File: src/rtl/obuft_tx_sequencer.sv
// obuft_tx_sequencer: serialises words into an O_I/O_T pair for a tri-state
// output buffer, framing each burst as lead-in drive, data bits, tail drive.
//
// Ports:
//   CLK, RST_N              clock, async active-low reset
//   DIN, DIN_VALID          word to send and its valid strobe
//   DIN_READY               word accepted this cycle when DIN_VALID is high
//   ABORT                   ends the current burst via the tail phase
//   O_I, O_T                buffer data and tri-state control (1 = high-Z)
//   BUSY                    burst in progress
module obuft_tx_sequencer #(
  parameter int WIDTH     = 8,
  parameter int LEAD      = 2,
  parameter int TAIL      = 1,
  parameter bit MSB_FIRST = 1'b1
) (
  input  logic             CLK,
  input  logic             RST_N,
  input  logic [WIDTH-1:0] DIN,
  input  logic             DIN_VALID,
  output logic             DIN_READY,
  input  logic             ABORT,
  output logic             O_I,
  output logic             O_T,
  output logic             BUSY
);

  localparam int LW = (LEAD > 1) ? $clog2(LEAD) : 1;
  localparam int WW = (WIDTH > 1) ? $clog2(WIDTH) : 1;
  localparam int TW = (TAIL > 1) ? $clog2(TAIL) : 1;

  localparam logic [LW-1:0] LEAD_END = LW'(LEAD - 1);
  localparam logic [WW-1:0] WORD_END = WW'(WIDTH - 1);
  localparam logic [TW-1:0] TAIL_END = TW'(TAIL - 1);

  localparam logic [1:0] S_IDLE  = 2'd0;
  localparam logic [1:0] S_LEAD  = 2'd1;
  localparam logic [1:0] S_SHIFT = 2'd2;
  localparam logic [1:0] S_TAIL  = 2'd3;

  logic [1:0]       state;
  logic [1:0]       state_d;
  logic [LW-1:0]    lcnt;
  logic [LW-1:0]    lcnt_d;
  logic [WW-1:0]    wcnt;
  logic [WW-1:0]    wcnt_d;
  logic [TW-1:0]    tcnt;
  logic [TW-1:0]    tcnt_d;
  logic [WIDTH-1:0] sh;
  logic [WIDTH-1:0] sh_d;
  logic [WIDTH-1:0] sh_next;
  logic             last_bit;
  logic             xfer;
  logic             bit_d;
  logic             o_i_d;
  logic             o_t_d;

  assign last_bit  = (state == S_SHIFT) && (wcnt == WORD_END);
  assign DIN_READY = ((state == S_IDLE) || last_bit) && !ABORT;
  assign xfer      = DIN_VALID && DIN_READY;
  assign BUSY      = (state != S_IDLE);

  // The outgoing bit always sits at one end of the shift register.
  assign sh_next = MSB_FIRST ? {sh[WIDTH-2:0], 1'b0}
                             : {1'b0, sh[WIDTH-1:1]};

  always_comb begin
    state_d = state;
    lcnt_d  = lcnt;
    wcnt_d  = wcnt;
    tcnt_d  = tcnt;
    sh_d    = sh;
    unique case (1'b1)
      state == S_IDLE: begin
        if (xfer) begin
          state_d = S_LEAD;
          sh_d    = DIN;
        end
      end
      state == S_LEAD: begin
        if (ABORT) begin
          state_d = S_TAIL;
          lcnt_d  = '0;
        end else if (lcnt == LEAD_END) begin
          state_d = S_SHIFT;
          lcnt_d  = '0;
        end else begin
          lcnt_d = lcnt + LW'(1);
        end
      end
      state == S_SHIFT: begin
        if (ABORT) begin
          state_d = S_TAIL;
          wcnt_d  = '0;
        end else if (wcnt == WORD_END) begin
          wcnt_d = '0;
          if (xfer) begin
            sh_d = DIN;
          end else begin
            state_d = S_TAIL;
          end
        end else begin
          wcnt_d = wcnt + WW'(1);
          sh_d   = sh_next;
        end
      end
      state == S_TAIL: begin
        if (tcnt == TAIL_END) begin
          state_d = S_IDLE;
          tcnt_d  = '0;
        end else begin
          tcnt_d = tcnt + TW'(1);
        end
      end
      default: begin
        state_d = S_IDLE;
      end
    endcase
  end

  // Outputs are registered from next-state so the pad never sees a
  // combinational path from the inputs.
  assign bit_d = MSB_FIRST ? sh_d[WIDTH-1] : sh_d[0];
  assign o_i_d = (state_d == S_SHIFT) ? bit_d : 1'b1;
  assign o_t_d = (state_d == S_IDLE);

  always_ff @(posedge CLK or negedge RST_N) begin
    if (!RST_N) begin
      state <= S_IDLE;
      lcnt  <= '0;
      wcnt  <= '0;
      tcnt  <= '0;
      sh    <= '0;
      O_I   <= 1'b1;
      O_T   <= 1'b1;
    end else begin
      state <= state_d;
      lcnt  <= lcnt_d;
      wcnt  <= wcnt_d;
      tcnt  <= tcnt_d;
      sh    <= sh_d;
      O_I   <= o_i_d;
      O_T   <= o_t_d;
    end
  end

endmodule
File: config.mk
export PLATFORM = ihp-sg13g2
export DESIGN_NAME = obuft_tx_sequencer
export DESIGN_NICKNAME = d
export VERILOG_FILES = /design/src/rtl/obuft_tx_sequencer.sv
export SDC_FILE = /design/constraint.sdc
export NUM_CORES = 1
export LEC_CHECK = 0
export BUFFER_PORTS_ARGS = -buffer_cell sg13g2_buf_2
export CAP_MARGIN = 15
export CORE_AREA = 18 18 81 84
export DETAILED_ROUTE_END_ITERATION = 10
export DIE_AREA = 0 0 99 102
export MAX_ROUTING_LAYER = Metal4
export SLEW_MARGIN = 20
export SYNTH_ARGS = -nofsm -noshare
export SYNTH_HDL_FRONTEND = slang
export SYNTH_SLANG_ARGS = --single-unit
File: constraint.sdc
create_clock -name CLK -period 1.4 [get_ports CLK]
set_clock_uncertainty 0.05 [all_clocks]
set_input_delay 0.14 -clock CLK [delete_from_list [all_inputs] [get_ports CLK]]
set_output_delay 0.14 -clock CLK [all_outputs]
set_load 0.01 [all_outputs]
* Yosys cells after proc, flatten, opt, wreduce, memory -nomap -nowiden
Cells that the tools add are included.
** Cells by class
- Reduce and logical (&&, ||, !) cells :: 10
- $add $sub $neg :: 3
- Equal/unequal tests :: 6
- Multiplexer cells :: 18
** Operator list (number)
- two-way mux 8 bit :: 3
- case mux 8 bit (2 select lines) :: 1
- two-way mux 2 bit :: 7
- case mux 2 bit (4 select lines) :: 1
- == test 2 bit, second input constant :: 3
- two-way mux 3 bit :: 2
- logical NOT 2 bit :: 2
- two-way mux 1 bit :: 4
- nonzero test 2 bit :: 2
- adder 3 x 1 -> 3 bit, second input constant :: 1
- == test 3 bit, second input constant :: 1
- logical AND 1 bit :: 3
- adder 1 bit, second input constant :: 2
- == test 2 x 1 -> 1 bit, second input constant :: 1
- inequality test 2 bit, second input constant :: 1
- AND reduction 2 bit :: 1
- logical NOT 1 bit :: 1
- logical OR 1 bit :: 1
** Word-level totals
- Output and inout port bits :: 4
- Bits in registers :: 17
- Word-level logic and storage cells :: 45

* Longest topological paths before layout
Gate-level depths: netlist of run 1.
- Depth after elaboration :: 11
- Depth in mapped cells :: 6
- Mapped depth without buffers :: 4

* Least setup slack after synthesis of run 1
OpenSTA, ideal clock, no wires.
- Path kind :: register to register
- Start point :: register wcnt[0]
- End point :: register sh[7]
- Period minus slack after synthesis :: 0.957 ns
- Data required time :: 1.234 ns
- Cell stages (with the launch flop) :: 7
- Setup slack :: 0.443 ns
- Arrival time :: 0.790 ns
- Buffers on the path :: 2
- Cell sequence :: dfrbpq_1 > nand3_1 > buf_4 > a21oi_2 > buf_8 > and3_1 > or3_1
** On the way
- Cells in the longest elaborated chain, start to end :: 9
** RTL lines
- from (decl) :: RTL line 45 : logic [WW-1:0] wcnt;
- from (signal assigned) :: RTL line 139 : wcnt <= wcnt_d;
- == test 3 bit (*) :: RTL line 58 : assign last_bit = (state == S_SHIFT) && (wcnt == WORD_END);
- logical AND 1 bit (*) :: RTL line 58
- logical OR 1 bit (*) :: RTL line 59 : assign DIN_READY = ((state == S_IDLE) || last_bit) && !ABORT;
- logical AND 1 bit (*) :: RTL line 59
- named net DIN_READY :: RTL line 21 : output logic DIN_READY,
- logical AND 1 bit (*) :: RTL line 60 : assign xfer = DIN_VALID && DIN_READY;
- two-way mux 8 bit (*) :: RTL line 75, 97
- two-way mux 8 bit :: RTL line 95 : end else if (wcnt == WORD_END) begin
- two-way mux 8 bit :: RTL line 92 : if (ABORT) begin
- case mux 8 bit (2 select lines) (*) :: RTL line 73 : unique case (1'b1)
- named net sh_d[7] :: RTL line 50 : logic [WIDTH-1:0] sh_d;
- to (signal assigned) :: RTL line 133 : sh <= '0;
- to (signal assigned) :: RTL line 141 : sh <= sh_d;
- to (decl) :: RTL line 49 : logic [WIDTH-1:0] sh;
The timed path passes the listed nets; every way through them passes the cells marked *. The select of a mux whose other input is x is not followed.
A chain may end at the register's enable or synchronous reset.

* Final worst setup path of run 1
- Start point :: register wcnt[0]
- End point :: output port DIN_READY
** On the way
- Cells in the longest elaborated chain, start to end :: 4
** RTL lines (RTL line)
- == test 3 bit :: 58
- logical AND 1 bit :: 58
- logical OR 1 bit :: 59
- logical AND 1 bit :: 59
- to (decl) :: 21
Every way passes these cells.

==> results.md, run 1 <==
* Result of the run: complete, no violations
* GRT Resource Usage Total at 0.05889
* Setup bufs post-CTS at 0
* Hold Path Class: input port to async pin
* Max-slew violation count at 0
* Setup ws final at between 0.15 and 0.2 ns
* Initial Util at 0.4041
* Slowest stage delay, CP at 0.25 ns
* Clk network pwr share at 0.114
* Reg2reg start: wcnt[0]
* Final Hold Vio Count at 0
* Post-CTS Resized at 0
* Simple-gate share of the synthesized area at 0.3091
* Placed instance area at 1698 sq um
* Post-Syn Instances at 102
* Hpwl dp at 2.117 mm
* Die H at ~100 um
* CTS buffer count at 5
* Clk pin slew, worst setup/hold paths at 0.05 ns
* Vias in the first global route at 777
* Clock Sinks at 16
* VDD IR max at 0.005529 V
* Routability cong. at 0.5808
* Critical Path RT at 1.21 ns
* Initial antenna violation count at 0
* Crit path DAT at around 1.0 ns
* Ant diodes at 0
* Final Non-Filler Cells at 123
* Yosys cell types at 24
* DIE AREA at approximately 10,000 sq um
* IO buf count at 15
* Hold_buf cts at 0
* Largest family of logic cells by synthesized area: simple AND/OR/NAND/NOR gates
* Ys Warns at 1
* Chip Width at 99 um
* DR DRC count at 0
* I/O pins at 16
* Crit Path Max Fanout at 8
* Worst slack, placed at 0.3209 ns
* Drt total wl at 2.763 mm
* Synth area leader: dfrbpq_1
* Clock Path Buffers at 2
* RSZ-0062 raised after global routing: false
* Syn_nets at 114
* Avg Inst Size Synth at around 16 sq um
* GRT Metal3 Usage at 0.07098
* Comb power frac at 0.260
* Cell Area, Synth at 1620 sq um
* Sw frac at 0.2655
* Crit. End Element: output port
* Setup violators final at 0
* Max-cap violation count at 0
* CP max stage cell: dfrbpq_1
* Critical path, cell by cell: nand3_1 > a21oi_2 > buf_1 > buf_2
* TritonCTS clock tree: built
* Overflow after GRT at 0
* Max-slew headroom at 0.9042
* Clock Tree Root: buf_2
* Routed vias/inst at a little over 6
* Fin area at 1744 sq um
* Metal4 usage at 0
* Cells after DPL at 118
* Worst-Margin Slew at between 0.2 and 0.25 ns
* Fill cells at 269
* Global-route wire length before repair at approximately 4.5 mm
* Ratio of cells with drive above 1 in the final layout at 0.2033
* Max Freq at 0.8143 GHz
* P_leak at 143.6 nW
* Compound-Gate Fraction of Synth Area at 0.1176
* Seq pwr share at 0.626
* Setup TNS at 0 ns
* Design internal power at 1.133 mW
* Metal2 usage at 0.1025
* Vias at 753
* Crit path time final at about 1.2 ns
* CP top delay family: buffers and inverters
* Area contributors post-synth: dfrbpq_1 (48%), nand3_1 (13%), o21ai_1 (6.2%)
* H-tree levels at 2
* Buf/Inv on CP at 2
* Initial drt markers at 43
* Sequential area share after synthesis at 0.4838
* Mux cell area share after synthesis at 0
* Period utilisation layout at 0.8772
* Setup crit start: wcnt[0]
* Drt pass-1 iters at 4
* Total core area at 4010 sq um
* XOR/XNOR Fraction of Synth Area at 0
* Power, Total at 1.543 mW
* Largest net degree at the start of global routing at 9
* Row Count at 17
* Tap Cells at 0
* Max-fanout violation count at 0
* Clock latency on the worst-skew pair at 0.19 ns
* Seq cells post-synth at 16
* Busiest grt layer: Metal2
* Crit path kind: register to output port
* Antenna violation net count after detailed routing at 0
* CP Launch Type: register
* Fin nets at approximately 140
* Layout area overhead at 7.615%
* Top cell type's share of synthesized area at 0.4838
* Power Dens Cells at a little under 900 nW/um^2
* WL/cell at ~22 um
* Net switching power at roughly 400 uW
==> layout by cell type, fill, tap and decap left out, drive strengths merged <==
cell,instances
nor4,1
or2,2
dfrbpq,16
buf,28
nand2b,4
a221oi,1
and3,2
a21oi,5
a21o,2
or3,1
nor2,3
nand3,24
nand2,12
inv,5
nor2b,4
o21ai,11
nand4,2
==> cells in the mapped netlist, drive strengths merged <==
cell,count
and3,2
or2,2
a21o,2
nor4,1
inv,5
nor2,3
nand3,24
dfrbpq,16
nand2b,4
a21oi,5
nor2b,4
a221oi,1
o21ai,11
nand4,2
buf,7
nand2,12
or3,1
==> final cells by class <==
type                    count  area [sq um]  share of cell area
clock buffers               5         45.36             0.02601
inverters                   5         29.03             0.01665
multi-input cells          74         691.3              0.3965
flip-flops and latches     16         783.8              0.4495
repair buffers             23         194.1              0.1113
==> metal layers <==
layer / vias to the layer above / wire length (um)
Metal5: - / 0
Metal4: 0 / 29
Metal3: 6 / 1239
Metal2: 340 / 1495
Metal1: 407 / -
==> path summary, 6_finish.rpt <==
path                       slack (ns)  cells past startpoint   endpoint
setup reg to reg                 0.31                      5      sh[0]
hold / removal                   0.07                      1      sh[3]
hold reg to reg                  0.25                      1    wcnt[2]
setup / recovery                 0.17                      4  DIN_READY
max in group asynchronous        0.92                      2    wcnt[1]
min in group CLK                 0.09                      3      sh[0]
==> stage by stage <==
stage                 util  hold slack [ns]
floorplan                -           0.1870
global placement    0.4235           0.2429
detailed placement  0.4235           0.2410
CTS                 0.4348          0.06261
global route        0.4348          0.04135
finish              0.4348          0.06970
==> worst reg2reg max path: stages, from the launching register on <==
cell and delay (ns):
dfrbpq_1 0.25, nand3_1 0.16, a21oi_2 0.13, buf_1 0.18
nand3_1 0.12, a21oi_1 0.08
==> cell families (layout without fill, tap and decap cells) <==
| logic type | count (synthesis) | count (layout) |
|---|---|---|
| buf+inv | 12 | 33 |
| flops | 16 | 16 |
| simple gates | 55 | 55 |
| compound gates | 19 | 19 |
==> state kept, by name, summed over array words and instances (netlist names) <==
register,count
O_T,1
sh,8
lcnt,1
O_I,1
wcnt,3
state,2
==> power groups by stage <==
| stage | clock network (mW) | logic [mW] | registers, mW |
|---|---|---|---|
| 6_report | 0.177 | 0.401 | 0.966 |
| 5_1_grt | 0.207 | 0.453 | 0.983 |
| 4_1_cts | 0.183 | 0.408 | 0.967 |
| 3_5_place_dp | 0 | 0.408 | 0.975 |
| 3_3_place_gp | 0 | 0.398 | 0.967 |
| 2_1_floorplan | 0 | 0.354 | 0.942 |
Note: power is estimated with default switching activity, not from simulation.
==> run 2, diff against run 1 <==
- CORE_AREA: 18 18 81 84 -> 18 18 93 96
- DIE_AREA: 0 0 99 102 -> 0 0 111 114
- HOLD_SLACK_MARGIN: unset -> 0.12
==> run 2 against run 1 <==
Compared with the run above: final cell count is 7.3% higher; clock power is 32% higher; utilization is 9.9 points lower; via count is 1.5% higher; highest routed layer is now Metal3; largest power group unchanged; largest cell class unchanged; global-route usage is 1.0 points lower; routed wire length is 2.5% lower; register-to-register slack worse by 0.05 ns; critical path depth stayed put.
==> results.md, run 2 (synthesis gave the netlist of run 1 again) <==
* Total core area at 5625 sq um
* Post-CTS Resized at 0
* CP endpoint: DIN_READY
* Vias at around 760
* Commonest non-fill, non-tap cell in the layout: nand3_1
* WL/cell at about 20 um
* Global-route wire length before repair at 4.759 mm
* Largest net degree at the start of global routing at 9
* Worst slack, placed at 0.2367 ns
* Power, Total at roughly 1.6 mW
* Net switching power at 405.2 uW
* Layout area overhead at 16.69%
* Clock latency on the worst-skew pair at 0.18 ns
* DR DRC count at 0
* Setup violators final at 0
* Hold Path Class: input port to register
* Antenna violation net count after detailed routing at 0
* VDD IR max at 0.006952 V
* RSZ-0062 raised after global routing: false
* Ant diodes at 0
* Drt total wl at 2.695 mm
* Initial Util at 0.2881
* Fill cells at 391
* Power Dens Cells at 852.3 nW/um^2
* GRT Resource Usage Total at 0.04854
* Comb power frac at 0.253
* Clock Tree Root: buf_4
* Die H at approximately 110 um
* Routability cong. at 0.5785
* Reg2reg end: sh[7]
* IO buf count at 15
* R2R setup slack at around 0.26 ns
* WL Metal2 at 1.421 mm
* Reg2reg start: wcnt[0]
* Overflow after GRT at 0
* Tap Cells at 0
* Routed length on Metal4 at 0 um
* Top reg by flops: sh
* Ratio of cells with drive above 1 in the final layout at 0.1894
* Setup crit start: wcnt[0]
* Vias in the first global route at 822
* Initial drt markers at 79
* Sw frac at 0.2515
* Setup TNS at 0 ns
* Critical Path RT at ~1.2 ns
* Worst hold slack at 0.1272 ns
* Most frequent cells in the layout: nand3_1 (24), dfrbpq_1 (16), buf_2 (15)
* H-tree levels at 2
* P_leak at approximately 240 nW
* Final Util at 0.3361
* Reg2Reg Depth at 5
* Routed vias/inst at 5.788
* Design internal power at about 1.2 mW
* I/O pins at 16
* Crit path kind: register to output port
* Clock Path Buffers at 2
* CTS buffer count at 5
* Clock Sinks at 16
* Setup ws final at between 0.1 and 0.15 ns
* Chip Width at 111 um
* Period utilisation layout at 0.9059
* Crit path time final at between 1 and 1.5 ns
* Clk pin slew, worst setup/hold paths at around 0.030 ns
* Max-slew headroom at 0.9091
* Initial antenna violation count at 0
* Fin nets at 146
* Crit Path Max Fanout at 7
* Result of the run: complete, no violations
* Max-cap violation count at 0
* Biggest regs: sh (8), wcnt (3), state (2)
* Row Count at 20
* Crit. End Element: output port
* Max-slew violation count at 0
* TritonCTS clock tree: built
* Final Hold Vio Count at 0
* Drt pass-1 iters at 4
* Clk network pwr share at 0.145
* Max reg flops at 8
* DIE AREA at around 13,000 sq um
* Crit path DAT at 1.08 ns
* Hpwl dp at 2.102 mm
* Max-fanout violation count at 0
* Worst-Margin Slew at 0.2280 ns
* CP Launch Type: register
* Metal3 Wirelength at 1.273 mm
* Max Freq at 0.7885 GHz
* Seq pwr share at 0.601
==> run 2: critical path: stages (launching register included) <==
cell and delay [ns]:
dfrbpq_1 0.24, nand3_1 0.21, a21oi_2 0.17, buf_1 0.16, buf_2 0.11
==> run 2: how the worst min path moves through the flow <==
stage | from | to | slack [ns] | cells after the start
2_1_floorplan | RST_N | O_I | 0.19 | 0
3_3_place_gp | wcnt[2] | wcnt[2] | 0.25 | 1
3_5_place_dp | wcnt[2] | wcnt[2] | 0.25 | 1
4_1_cts | DIN[6] | sh[6] | 0.12 | 3
5_1_grt | DIN[6] | sh[6] | 0.13 | 3
6_report | DIN[6] | sh[6] | 0.13 | 3
==> run 2: power groups by stage <==
stage	Sequential, mW	Combinational (mW)	Clock (mW)
2_1_floorplan	0.942	0.354	0
3_3_place_gp	0.972	0.391	0
3_5_place_dp	0.977	0.398	0
4_1_cts	0.970	0.410	0.241
5_1_grt	0.987	0.468	0.270
6_report	0.969	0.408	0.234
==> run 2: layout make-up <==
cell class	instances	area [sq um]	area share
Sequential cell	16	783.8	0.4146
Inverter	5	29.03	0.01536
Timing Repair Buffer	32	313.9	0.1660
Multi-Input combinational cell	74	691.3	0.3656
Clock buffer	5	72.58	0.03839
==> run 2: stage by stage <==
stage | cell area (sq um) | cells
final | 1891 | 132
after global routing | 1891 | 132
after CTS | 1869 | 129
after detailed placement | 1698 | 118
after global placement | 1698 | 118
after floorplan | 1620 | 102
==> run 2: what timing repair did <==
| item | in CTS | in global routing |
|---|---|---|
| hold buffers | 6 | 0 |
| hold endpoints to repair | 6 | 0 |
| endpoints found under the setup margin | 0 | 1 |
| setup buffers | 0 | 3 |
==> run 2: layer usage <==
metal,global-route usage,up-vias,share of wire
Metal5,-,-,0
Metal4,0,0,0
Metal3,0.05687,0,0.47
Metal2,0.08548,336,0.53
Metal1,-,428,-
==> run 3, diff against run 2 <==
- CORE_AREA: 18 18 93 96 -> 18 18 81 84
- DIE_AREA: 0 0 111 114 -> 0 0 99 102
==> run 3 against run 2 <==
Compared with the run above: cell area is 0.86% lower; critical path depth did not move; maximum frequency grew 3.4%; utilization up 13 points; critical endpoint unchanged; largest power group unchanged.
==> results.md, run 3 (synthesis gave the netlist of run 1 again) <==
* Result of the run: complete, no violations
* Crit Path Max Fanout at 8
* Hold Path Class: input port to register
* Buf/Inv on CP at 2
* CP max stage cell: dfrbpq_1
* GRT Resource Usage Total at 0.05918
* Clock latency on the worst-skew pair at 0.19 ns
* H-tree levels at 2
* Crit path DAT at 1.04 ns
* Overflow after GRT at 0
* Die H at 102 um
* Crit path time final at 1.227 ns
* Max-fanout violation count at 0
* Max reg flops at 8
* Worst slack, placed at 0.3209 ns
* Hold_buf cts at 8
* Power Dens Cells at 830.8 nW/um^2
* Top reg by flops: sh
* Initial drt markers at 43
* Setup bufs post-CTS at 0
* Slowest stage delay, CP at between 0.2 and 0.3 ns
* TritonCTS clock tree: built
* Clock Sinks at 16
* Tap Cells at 0
* Clock Tree Root: buf_2
* Critical path, cell by cell: nand3_1 > a21oi_2 > buf_1 > buf_2
* Drt pass-1 iters at 4
* Biggest regs: sh (8), wcnt (3), state (2)
* Row Count at 17
* Critical Path RT at between 1 and 1.5 ns
* DR DRC count at 0
* Fin area at about 1900 sq um
* CP top delay family: buffers and inverters
* Vias at 777
* Worst-Margin Slew at 0.2435 ns
* Initial Util at 0.4041
* Total core area at 4010 sq um
* Chip Width at between 90 and 100 um
* Setup violators final at 0
* VDD IR max at 0.005233 V
* RSZ-0062 raised after global routing: false
* Global-route wire length before repair at 4.600 mm
* Clock Path Buffers at 2
* Ratio of cells with drive above 1 in the final layout at 0.1908
* Max-slew headroom at 0.9029
* Setup ws final at 0.1731 ns
* Max Freq at a little over 0.8 GHz
* Hpwl dp at ~2.1 mm
* Clk pin slew, worst setup/hold paths at 0.05 ns
* Drt total wl at 2.814 mm
* CP Launch Type: register
* Setup TNS at 0 ns
* Commonest non-fill, non-tap cell in the layout: nand3_1
* WL/cell at 21.48 um
* Max-cap violation count at 0
* WL Metal2 at 1.541 mm
* P_leak at 138.1 nW
* CTS buffer count at 5
* Routed length on Metal4 at 14 um
* Largest net degree at the start of global routing at 9
* Routability cong. at 0.5808
* Initial antenna violation count at 0
* Most frequent cells in the layout: nand3_1 (24), buf_2 (20), dfrbpq_1 (16)
* Placed instance area at 1698 sq um
* Ant diodes at 0
* Crit path kind: register to output port
* Post-CTS Resized at 0
* Max-slew violation count at 0
* Vias in the first global route at 803
* Layout area overhead at 15.68%
* Metal3 Wirelength at 1.259 mm
* Crit. End Element: output port
* Period utilisation layout at 0.8763
* Routed vias/inst at 5.931
* Fill cells at between 200 and 300
* IO buf count at 15
* DIE AREA at 10,100 sq um
* Final Hold Vio Count at 0
* I/O pins at 16
* Fin nets at approximately 150
* Antenna violation net count after detailed routing at 0
-- run 3: changes by cell type in the layout (fill, tap and decap cells not counted), sizes merged --
| cell | before | now |
|---|---|---|
| dlygate4sd3 | 6 | 8 |
| buf | 31 | 28 |
-- run 3: path summary, 6_finish.rpt --
kind | from | end | slack (ns) | depth (start not counted)
max | wcnt[0] | DIN_READY | 0.17 | 4
min | DIN[7] | O_I | 0.15 | 3
max reg2reg | wcnt[0] | sh[0] | 0.31 | 5
min reg2reg | wcnt[2] | wcnt[2] | 0.25 | 1
max in group asynchronous | RST_N | wcnt[1] | 0.56 | 3
min in group asynchronous | RST_N | sh[3] | 0.43 | 2
-- run 3: per-stage QoR --
| step | total power [mW] | hold WS, ns | util | std cells |
|---|---|---|---|---|
| 6_report | 1.557 | 0.1499 | 0.4674 | 131 |
| 2_1_floorplan | 1.296 | 0.1870 | - | 102 |
| 3_3_place_gp | 1.366 | 0.2429 | 0.4235 | 118 |
| 5_1_grt | 1.655 | 0.1275 | 0.4674 | 131 |
| 3_5_place_dp | 1.383 | 0.2410 | 0.4235 | 118 |
| 4_1_cts | 1.571 | 0.1428 | 0.4674 | 131 |
-- run 3: worst register-to-register path: stages (launching register included) --
cell,delay (ns)
dfrbpq_1,0.25
nand3_1,0.16
a21oi_2,0.13
buf_1,0.18
nand3_1,0.12
a21oi_1,0.08
-- run 3: area by class of cell --
| cell class | instances | area (sq um) | area share |
|---|---|---|---|
| sequential | 16 | 783.8 | 0.4182 |
| multi-input combinational | 74 | 691.3 | 0.3688 |
| timing repair buffer | 31 | 324.8 | 0.1733 |
| clock buffer | 5 | 45.36 | 0.02420 |
| inverter | 5 | 29.03 | 0.01549 |
-- run 3: per-layer routing --
layer	share of wire	vias up	GRT usage
Metal5	0	-	-
Metal1	-	422	-
Metal2	0.55	349	0.1034
Metal3	0.45	6	0.07098
Metal4	0.0050	0	0
-- run 3: report_power, final --
part	switching (mW)	internal (mW)
clock	0.105	0.0707
combinational	0.221	0.194
sequential	0.0850	0.881
